### src/rtl/multi_cycle_mips.sv
// Multi-cycle MIPS subset core: IF -> ID -> EX -> {MEM} -> {WB}, one instruction in flight.
// Define MC_MIPS_IMM_EN to add addi/slti/andi/ori; otherwise those opcodes retire as nops.
module multi_cycle_mips #(
  parameter int unsigned MEM_ADDR_W = 7,
  parameter int unsigned MEM_LAT    = 1,
  parameter logic [31:0] RESET_PC   = 32'h0
) (
  input  logic                  clk,
  input  logic                  rst_n,
  output logic [31:0]           IR_addr,
  input  logic [31:0]           IR,
  input  logic [31:0]           ReadDataMem,
  output logic                  CEN,
  output logic                  WEN,
  output logic                  OEN,
  output logic [MEM_ADDR_W-1:0] A,
  output logic [31:0]           Data2Mem,
  output logic                  retire
);

`ifdef MC_MIPS_IMM_EN
  localparam bit ImmEn = 1'b1;
`else
  localparam bit ImmEn = 1'b0;
`endif

  localparam logic [5:0] OpRtype = 6'h00;
  localparam logic [5:0] OpJ     = 6'h02;
  localparam logic [5:0] OpJal   = 6'h03;
  localparam logic [5:0] OpBeq   = 6'h04;
  localparam logic [5:0] OpBne   = 6'h05;
  localparam logic [5:0] OpAddi  = 6'h08;
  localparam logic [5:0] OpSlti  = 6'h0A;
  localparam logic [5:0] OpAndi  = 6'h0C;
  localparam logic [5:0] OpOri   = 6'h0D;
  localparam logic [5:0] OpLw    = 6'h23;
  localparam logic [5:0] OpSw    = 6'h2B;

  localparam logic [5:0] FnSll = 6'h00;
  localparam logic [5:0] FnSrl = 6'h02;
  localparam logic [5:0] FnJr  = 6'h08;
  localparam logic [5:0] FnAdd = 6'h20;
  localparam logic [5:0] FnSub = 6'h22;
  localparam logic [5:0] FnAnd = 6'h24;
  localparam logic [5:0] FnOr  = 6'h25;
  localparam logic [5:0] FnSlt = 6'h2A;

  typedef enum logic [2:0] {StIf, StId, StEx, StMem, StWb} state_e;

  state_e      state;
  logic [31:0] pc;
  logic [31:0] ir;
  logic [31:0] op_a;
  logic [31:0] op_b;
  logic [31:0] alu_res;
  logic [31:0] mdr;
  logic [3:0]  wait_cnt;
  logic [31:0] regs [32];

  logic [5:0]  op, funct;
  logic [4:0]  rs, rt, rd, shamt;
  logic [15:0] imm;
  logic [25:0] tgt;
  logic [31:0] sext, zext, pc4, alu, next_pc;
  logic        is_r, is_jr, is_lw, is_sw, is_beq, is_bne, is_j, is_jal, is_imm, is_short, taken;

  assign op    = ir[31:26];
  assign rs    = ir[25:21];
  assign rt    = ir[20:16];
  assign rd    = ir[15:11];
  assign shamt = ir[10:6];
  assign funct = ir[5:0];
  assign imm   = ir[15:0];
  assign tgt   = ir[25:0];
  assign sext  = {{16{imm[15]}}, imm};
  assign zext  = {16'h0, imm};
  assign pc4   = pc + 32'd4;

  assign is_r   = (op == OpRtype) &&
                  (funct == FnAdd || funct == FnSub || funct == FnAnd || funct == FnOr ||
                   funct == FnSlt || funct == FnSll || funct == FnSrl);
  assign is_jr  = (op == OpRtype) && (funct == FnJr);
  assign is_lw  = (op == OpLw);
  assign is_sw  = (op == OpSw);
  assign is_beq = (op == OpBeq);
  assign is_bne = (op == OpBne);
  assign is_j   = (op == OpJ);
  assign is_jal = (op == OpJal);
  assign is_imm = ImmEn && (op == OpAddi || op == OpSlti || op == OpAndi || op == OpOri);
  // Branches, jumps and anything unrecognised all finish in EX.
  assign is_short = !(is_r || is_lw || is_sw || is_imm);
  assign taken    = (is_beq && (op_a == op_b)) || (is_bne && (op_a != op_b));

  assign IR_addr = pc;

  always_comb begin
    alu = 32'h0;
    if (is_r) begin
      case (funct)
        FnAdd:   alu = op_a + op_b;
        FnSub:   alu = op_a - op_b;
        FnAnd:   alu = op_a & op_b;
        FnOr:    alu = op_a | op_b;
        FnSlt:   alu = {31'h0, $signed(op_a) < $signed(op_b)};
        FnSll:   alu = op_b << shamt;
        FnSrl:   alu = op_b >> shamt;
        default: alu = 32'h0;
      endcase
    end else if (is_lw || is_sw) begin
      alu = op_a + sext;
    end else if (is_imm) begin
      case (op)
        OpAddi:  alu = op_a + sext;
        OpSlti:  alu = {31'h0, $signed(op_a) < $signed(sext)};
        OpAndi:  alu = op_a & zext;
        OpOri:   alu = op_a | zext;
        default: alu = 32'h0;
      endcase
    end
  end

  always_comb begin
    next_pc = pc4;
    if (is_jr) begin
      next_pc = op_a;
    end else if (is_j || is_jal) begin
      next_pc = {pc4[31:28], tgt, 2'b00};
    end else if (taken) begin
      next_pc = pc4 + {sext[29:0], 2'b00};
    end
  end

  always_ff @(posedge clk) begin
    if (!rst_n) begin
      state    <= StIf;
      pc       <= RESET_PC;
      ir       <= 32'h0;
      op_a     <= 32'h0;
      op_b     <= 32'h0;
      alu_res  <= 32'h0;
      mdr      <= 32'h0;
      wait_cnt <= 4'h0;
      CEN      <= 1'b1;
      WEN      <= 1'b1;
      OEN      <= 1'b1;
      A        <= '0;
      Data2Mem <= 32'h0;
      retire   <= 1'b0;
      for (int i = 0; i < 32; i++) begin
        regs[i] <= 32'h0;
      end
    end else begin
      // retire is raised on the transition into an instruction's final cycle.
      retire <= 1'b0;
      case (state)
        StIf: begin
          ir    <= IR;
          state <= StId;
        end
        StId: begin
          op_a   <= (rs == 5'd0) ? 32'h0 : regs[rs];
          op_b   <= (rt == 5'd0) ? 32'h0 : regs[rt];
          state  <= StEx;
          retire <= is_short;
        end
        StEx: begin
          alu_res <= alu;
          if (is_short) begin
            pc    <= next_pc;
            state <= StIf;
            if (is_jal) begin
              regs[31] <= pc4;
            end
          end else if (is_lw || is_sw) begin
            state    <= StMem;
            wait_cnt <= 4'(MEM_LAT - 1);
            CEN      <= 1'b0;
            OEN      <= !is_lw;
            WEN      <= !is_sw;
            A        <= alu[MEM_ADDR_W+1:2];
            Data2Mem <= op_b;
            retire   <= is_sw && (MEM_LAT == 1);
          end else begin
            state  <= StWb;
            retire <= 1'b1;
          end
        end
        StMem: begin
          if (wait_cnt == 4'd0) begin
            CEN <= 1'b1;
            OEN <= 1'b1;
            WEN <= 1'b1;
            mdr <= ReadDataMem;
            if (is_sw) begin
              pc    <= pc4;
              state <= StIf;
            end else begin
              state  <= StWb;
              retire <= 1'b1;
            end
          end else begin
            wait_cnt <= wait_cnt - 4'd1;
            retire   <= is_sw && (wait_cnt == 4'd1);
          end
        end
        StWb: begin
          if (is_lw) begin
            if (rt != 5'd0) regs[rt] <= mdr;
          end else if (is_imm) begin
            if (rt != 5'd0) regs[rt] <= alu_res;
          end else begin
            if (rd != 5'd0) regs[rd] <= alu_res;
          end
          pc    <= pc4;
          state <= StIf;
        end
        default: state <= StIf;
      endcase
    end
  end

endmodule

### config.mk
export PLATFORM = ihp-sg13g2
export DESIGN_NAME = multi_cycle_mips
export DESIGN_NICKNAME = d
export VERILOG_FILES = /design/src/rtl/multi_cycle_mips.sv
export SDC_FILE = /design/constraint.sdc
export NUM_CORES = 2
export LEC_CHECK = 0
export BUFFER_PORTS_ARGS = -buffer_cell sg13g2_buf_1
export CORE_MARGIN = 25
export CORE_UTILIZATION = 34
export CTS_CLUSTER_DIAMETER = 80
export DETAILED_ROUTE_END_ITERATION = 16
export PLACE_DENSITY = 0.53
export SKIP_CTS_REPAIR_TIMING = 1
export SLEW_MARGIN = 20
export SYNTH_ARGS = -nofsm -noshare
export SYNTH_HDL_FRONTEND = slang
export SYNTH_SLANG_ARGS = --single-unit
export TNS_END_PERCENT = 50
### constraint.sdc
create_clock -name clk -period 8.2 [get_ports clk]
set_clock_uncertainty 0.1 [all_clocks]
set_input_delay 0.41 -clock clk [delete_from_list [all_inputs] [get_ports clk]]
set_output_delay 0.41 -clock clk [all_outputs]
set_load 0.005 [all_outputs]
After elaboration in Yosys (flattened, before gate mapping)
Memories as Yosys holds them, arrays and structs flattened. A register that Yosys moved wholly into a read port is not among the register bits.
Cells that the tools add are included.
{"block": "word_totals", "mem_bits_rw": 1024, "output_inout_bits": 75, "ff_bits": 242, "mem_count": 1, "word_cells": 152}
{"memory": "regs", "depth": 32, "word_bits": 32, "read_ports": 2, "rd_ports_with_merged_regs": 2, "wr": 32, "line": "58", "rtl": "logic [31:0] regs [32];"}
{"block": "op_classes", "reduce_logical": 36, "mux": 63, "magnitude_cmp": 1, "n_addsub": 6, "shift": 2, "n_eq_ne": 26, "bitwise_logic": 3}
{"op": "$mux 32", "count": 13}
{"op": "$pmux 32 s7", "count": 1}
{"op": "$add 32x32->32", "count": 3}
{"op": "$pmux 32 s3", "count": 1}
{"op": "$reduce_or 32->1", "count": 2}
{"op": "$eq 6x6->1 const B", "count": 7}
{"op": "$add 32x3->32 const B", "count": 1}
{"op": "$and 32x32->32", "count": 1}
{"op": "$eq 32x32->1", "count": 1}
{"op": "$lt 32x32->1", "count": 1}
{"op": "$ne 32x32->1", "count": 1}
{"op": "$or 32x32->32", "count": 1}
{"op": "$shl 32x5->32", "count": 1}
{"op": "$shr 32x5->32", "count": 1}
{"op": "$sub 32x32->32", "count": 1}
{"op": "$mux 5", "count": 6}
{"op": "$mux 1", "count": 29}
{"op": "$eq 6x2->1 const B", "count": 3}
{"op": "$eq 6x3->1 const B", "count": 2}
{"op": "$logic_not 6->1", "count": 2}
{"op": "$mux 3", "count": 4}
{"op": "$mux 4", "count": 3}
{"op": "$ne 2x2->1 const B", "count": 6}
{"op": "$pmux 3 s4", "count": 1}
{"op": "other kinds (22)", "count": 45}

Logic depth before layout (Yosys ltp)
{"block": "logic_depth", "ltp_word": 15, "mapped_depth": 21, "ltp_nobuf": 13}

Least setup slack after synthesis
No wires, ideal clock.
{"block": "synth_path", "kind": "reg2reg", "start": "register pc[4] (netlist: IR_addr[4])", "end": "register pc[31] (netlist: IR_addr[31])", "setup_ps": 122, "path_stages_with_launch": 21, "required_ps": 7978, "slack_ps": 5463, "path_buffers": 8, "t_arrival_ps": 2516, "cell_sequence": "dfrbpq_1 > buf_16 > nand3_1 > buf_8 > nor4_2 > buf_8 > nand4_1 > buf_4 > or2_1 > buf_4 > nor3_2 > xnor2_1 > buf_2 > or4_1 > buf_2 > nor4_2 > a21o_1 > buf_4 > mux2_2 > mux2_2 > a21oi_2"}
{"block": "synth_between", "elab_chain_cells": 7, "word_cells_on_any_way": 9, "classes_between": "2 x add/sub; 7 x mux"}
{"item": "from (decl)", "line": "51", "rtl": "logic [31:0] pc;"}
{"item": "from (signal assigned)", "line": "169", "rtl": "pc <= next_pc;"}
{"item": "from (signal assigned)", "line": "195", "rtl": "pc <= pc4;"}
{"item": "from (signal assigned)", "line": "214", "rtl": "pc <= pc4;"}
{"item": "$add 32x3->32 (*)", "line": "77", "rtl": "assign pc4 = pc + 32'd4;"}
{"item": "$add 32x32->32", "line": "129", "rtl": "next_pc = pc4 + {sext[29:0], 2'b00};"}
{"item": "$mux 32", "line": "128", "rtl": "end else if (taken) begin"}
{"item": "$mux 32", "line": "126", "rtl": "end else if (is_j || is_jal) begin"}
{"item": "$mux 32", "line": "124", "rtl": "if (is_jr) begin"}
{"item": "$mux 32", "line": "168", "rtl": "if (is_short) begin"}
{"item": "$pmux 32 s3 (*)", "line": "155", "rtl": "case (state)"}
Every way passes the cells marked *; elsewhere a longest branch is shown, timed or not. The select of a mux whose other input is x is not followed.
A chain may end at the register's enable or synchronous reset.

==> key figures <==
Global route
  – First-pass GRT wire length: 583000 um
  – GRT Resource Usage Total: 10.7%
  – Number of global-route vias before repair: 67.0k
  – Antenna violations before repair: 13
  – Largest net degree at the start of global routing: 17
  – Total grt overflow: 0

Die
  – Row cnt: 170
  – Die area: 0.482 mm^2
  – I/O pin count: 141
  – Die Y: 694 um
  – Die width: 694 um
  – Initial Util: 34.1%
  – Core area: 0.413 mm^2
  – Number of well taps: 0

STA
  – Final setup fails: 0
  – Final min period: 3880 ps
  – RSZ-0062 raised after global routing: no
  – Final period utilization: 47.3%
  – Slew @ Worst Pin: 1240 ps
  – Rel. slew slack: 50.6%
  – Max Transition Viols Final: 0
  – Final Hold Viols: 0
  – WHS: 93.1 ps
  – Max Fclk: 258 MHz
  – Post-Route Setup TNS: 0 ps
  – Max-fanout violation count: 1

Routing
  – First drt pass iteration count: 5
  – WL final: 416000 um
  – DR iter-0 viols: 5418
  – Vias per cell: 7.09
  – Metal2 WL: 201000 um
  – WL Metal3: 185000 um
  – Routed Antenna Nets: 0
  – Metal4 wire length: 29700 um
  – Routed WL per cell: 42.7 um
  – Total vias in the final route: 69.0k
  – DRC Markers: 0

Power and ir drop
  – VDD IR max: 0.00284 V
  – PD cells: 99.8 mW/mm^2
  – Leak Pwr: 16500 nW

Clock network
  – Clk buf depth: 4
  – CTS HTree Levels: 5
  – CTS tree: built
  – Clock Sinks: 1244
  – CTS Buf Count: 214
  – Root buf cell: buf_16
  – Clock slew at reported path FFs: 30 ps
  – Clock latency at the later pin of the worst-skew pair: 450 ps

Worst setup path
  – R2R Setup Slk: 4320 ps
  – Most used cell, CP: buf_1
  – Crit Path Max Fanout: 8
  – CP arrival: 4100 ps
  – Crit. End Element: flip-flop
  – Worst setup path class: reg2reg
  – CP max-delay cell: nand2b_1
  – CP Launch Type: flip-flop
  – CP required: 8410 ps
  – Cell family with most CP delay: simple AND/OR/NAND/NOR gates
  – Cells along the critical path: nor2_1 -> nand3_1 -> a21oi_2 -> nor2b_1 -> inv_1 -> a22oi_1 -> inv_1 -> nor3_1 -> nand2b_1 -> buf_1 -> buf_1 -> buf_1 -> buf_1 -> buf_1 -> nand3_1 -> o21ai_1
  – Buffer and inverter count on the worst path: 7
  – CP peak stage delay: 460 ps

Finish
  – Area growth syn-to-layout: 14.5%
  – Most common cell after layout, fill and taps aside: o21ai_1
  – Layout cell share with drive strength beyond 1: 2.82%
  – Multi-input logic area: 0.0696 mm^2
  – Utilization after layout: 39.1%
  – Most frequent cells in the layout: 1333 x o21ai_1, 1307 x buf_1, 1244 x dfrbpq_1, 1244 x tiehi, 1039 x nand3_1
  – Seq. cell area: 0.0609 mm^2
  – Layout net count: 9759
  – Filler cells: 25.5k
  – Fin area: 0.161 mm^2

Run status
  – Run status: complete, but fails checks
  – Violated checks: fanout limit

Job
  – Maxcap violations: 0

Logic synthesis
  – Mapped cell area: 0.141 mm^2
  – Ranking of synthesized cells by area: dfrbpq_1 43%, mux4_1 16%, o21ai_1 8.6%
  – Post-synth cell types: 40
  – Syn. warnings: 1
  – Most used flip-flop cell after synthesis: dfrbpq_1
  – Seq/Total Area, Yosys: 43.2%
  – Post-synthesis average cell area: 17.6 um^2
  – Syn Inst Count: 8016
  – Flop and latch count out of synthesis: 1244
  – Largest area contributor in the netlist: dfrbpq_1
  – Top cell type's share of synthesized area: 43.2%

Place
  – RePlAce Congestion: 0.565
  – Port buffer count: 140
  – Post-detail-place hpwl: 334000 um
  – Placed inst area: 0.150 mm^2

Min path
  – Worst hold path class: in2reg
cell usage after synthesis, types with 105 or more instances:
master	number
mux4_1	578
dfrbpq_1	1244
buf_2	229
a22oi_1	244
nand2_1	389
inv_1	179
nor2_1	402
and2_1	106
a21oi_1	348
o21ai_1	1333
nand3_1	1039
buf_1	851
xnor2_1	105
a221oi_1	114
mux2_1	244
flip-flops by register name (all words and copies together), names as in the netlist, named ones only:
register,cells
A,7
CEN,1
Data2Mem,32
IR_addr,32
OEN,1
WEN,1
alu_res,32
ir,32
mdr,32
op_a,32
op_b,32
regs,992
retire,1
state,3
wait_cnt,4
kinds of logic after synthesis:
family                    count (synthesis)  synth area share (%)
xor gates and xnor gates                162                  1.67
DFF                                    1244                  43.2
muxes                                   824                  18.8
AOI/OAI and AO/OA                      2105                  14.5
and+or+nand+nor                        2350                  14.5
other                                     1               0.00515
buffers and inverters                  1330                  7.41
worst min-delay path: cells and delay by family:
kind                   cells  cell delay (ps)
AO/OA/AOI/OAI              1               90
buffers and inverters      1               50
AND/OR/NAND/NOR            1               40
per-stage QoR:
stage                     instances  total power, mW  setup slack (ps)
after floorplan                9259             9.64              5460
after global routing           9724             16.5              4000
after global placement         9416             10.0              4140
final                          9725             16.1              4320
after CTS                      9661             16.1              4350
after detailed placement       9416             10.0              4100
path summary, 6_finish.rpt:
| kind | start | to | cells after the start |
|---|---|---|---|
| worst max-delay path | state[1] | regs[1][12] | 16 |
| worst min-delay path | IR[23] | flip-flop | 3 |
| worst max register to register | state[1] | regs[1][12] | 16 |
| worst min register to register | Data2Mem[18] | Data2Mem[18] | 2 |
layer usage:
| layer | up-vias | track usage (%) | share of wire (%) |
|---|---|---|---|
| Metal4 | 41 | 1.16 | 7.1 |
| Metal3 | 2711 | 17.3 | 45 |
| Metal5 | - | 0 | 0.057 |
| Metal2 | 33286 | 25.1 | 48 |
| Metal1 | 32936 | - | - |
cell type report:
class                   count  area share (%)
clock inverters            17          0.0775
repair buffers           1369            6.50
tie cells                1244            5.59
inverters                 179           0.603
diodes                      3          0.0101
clock buffers             228            6.35
multi-input cells        5441            43.1
flip-flops and latches   1244            37.7
report_power, final:
| part | internal (mW) | total [mW] | switching (mW) |
|---|---|---|---|
| Combinational | 0.841 | 1.70 | 0.854 |
| Clock | 4.02 | 6.10 | 2.06 |
| Sequential | 8.27 | 8.33 | 0.0576 |
| Total | 13.1 | 16.1 | 2.97 |
Note: power is estimated with default switching activity, not from simulation.
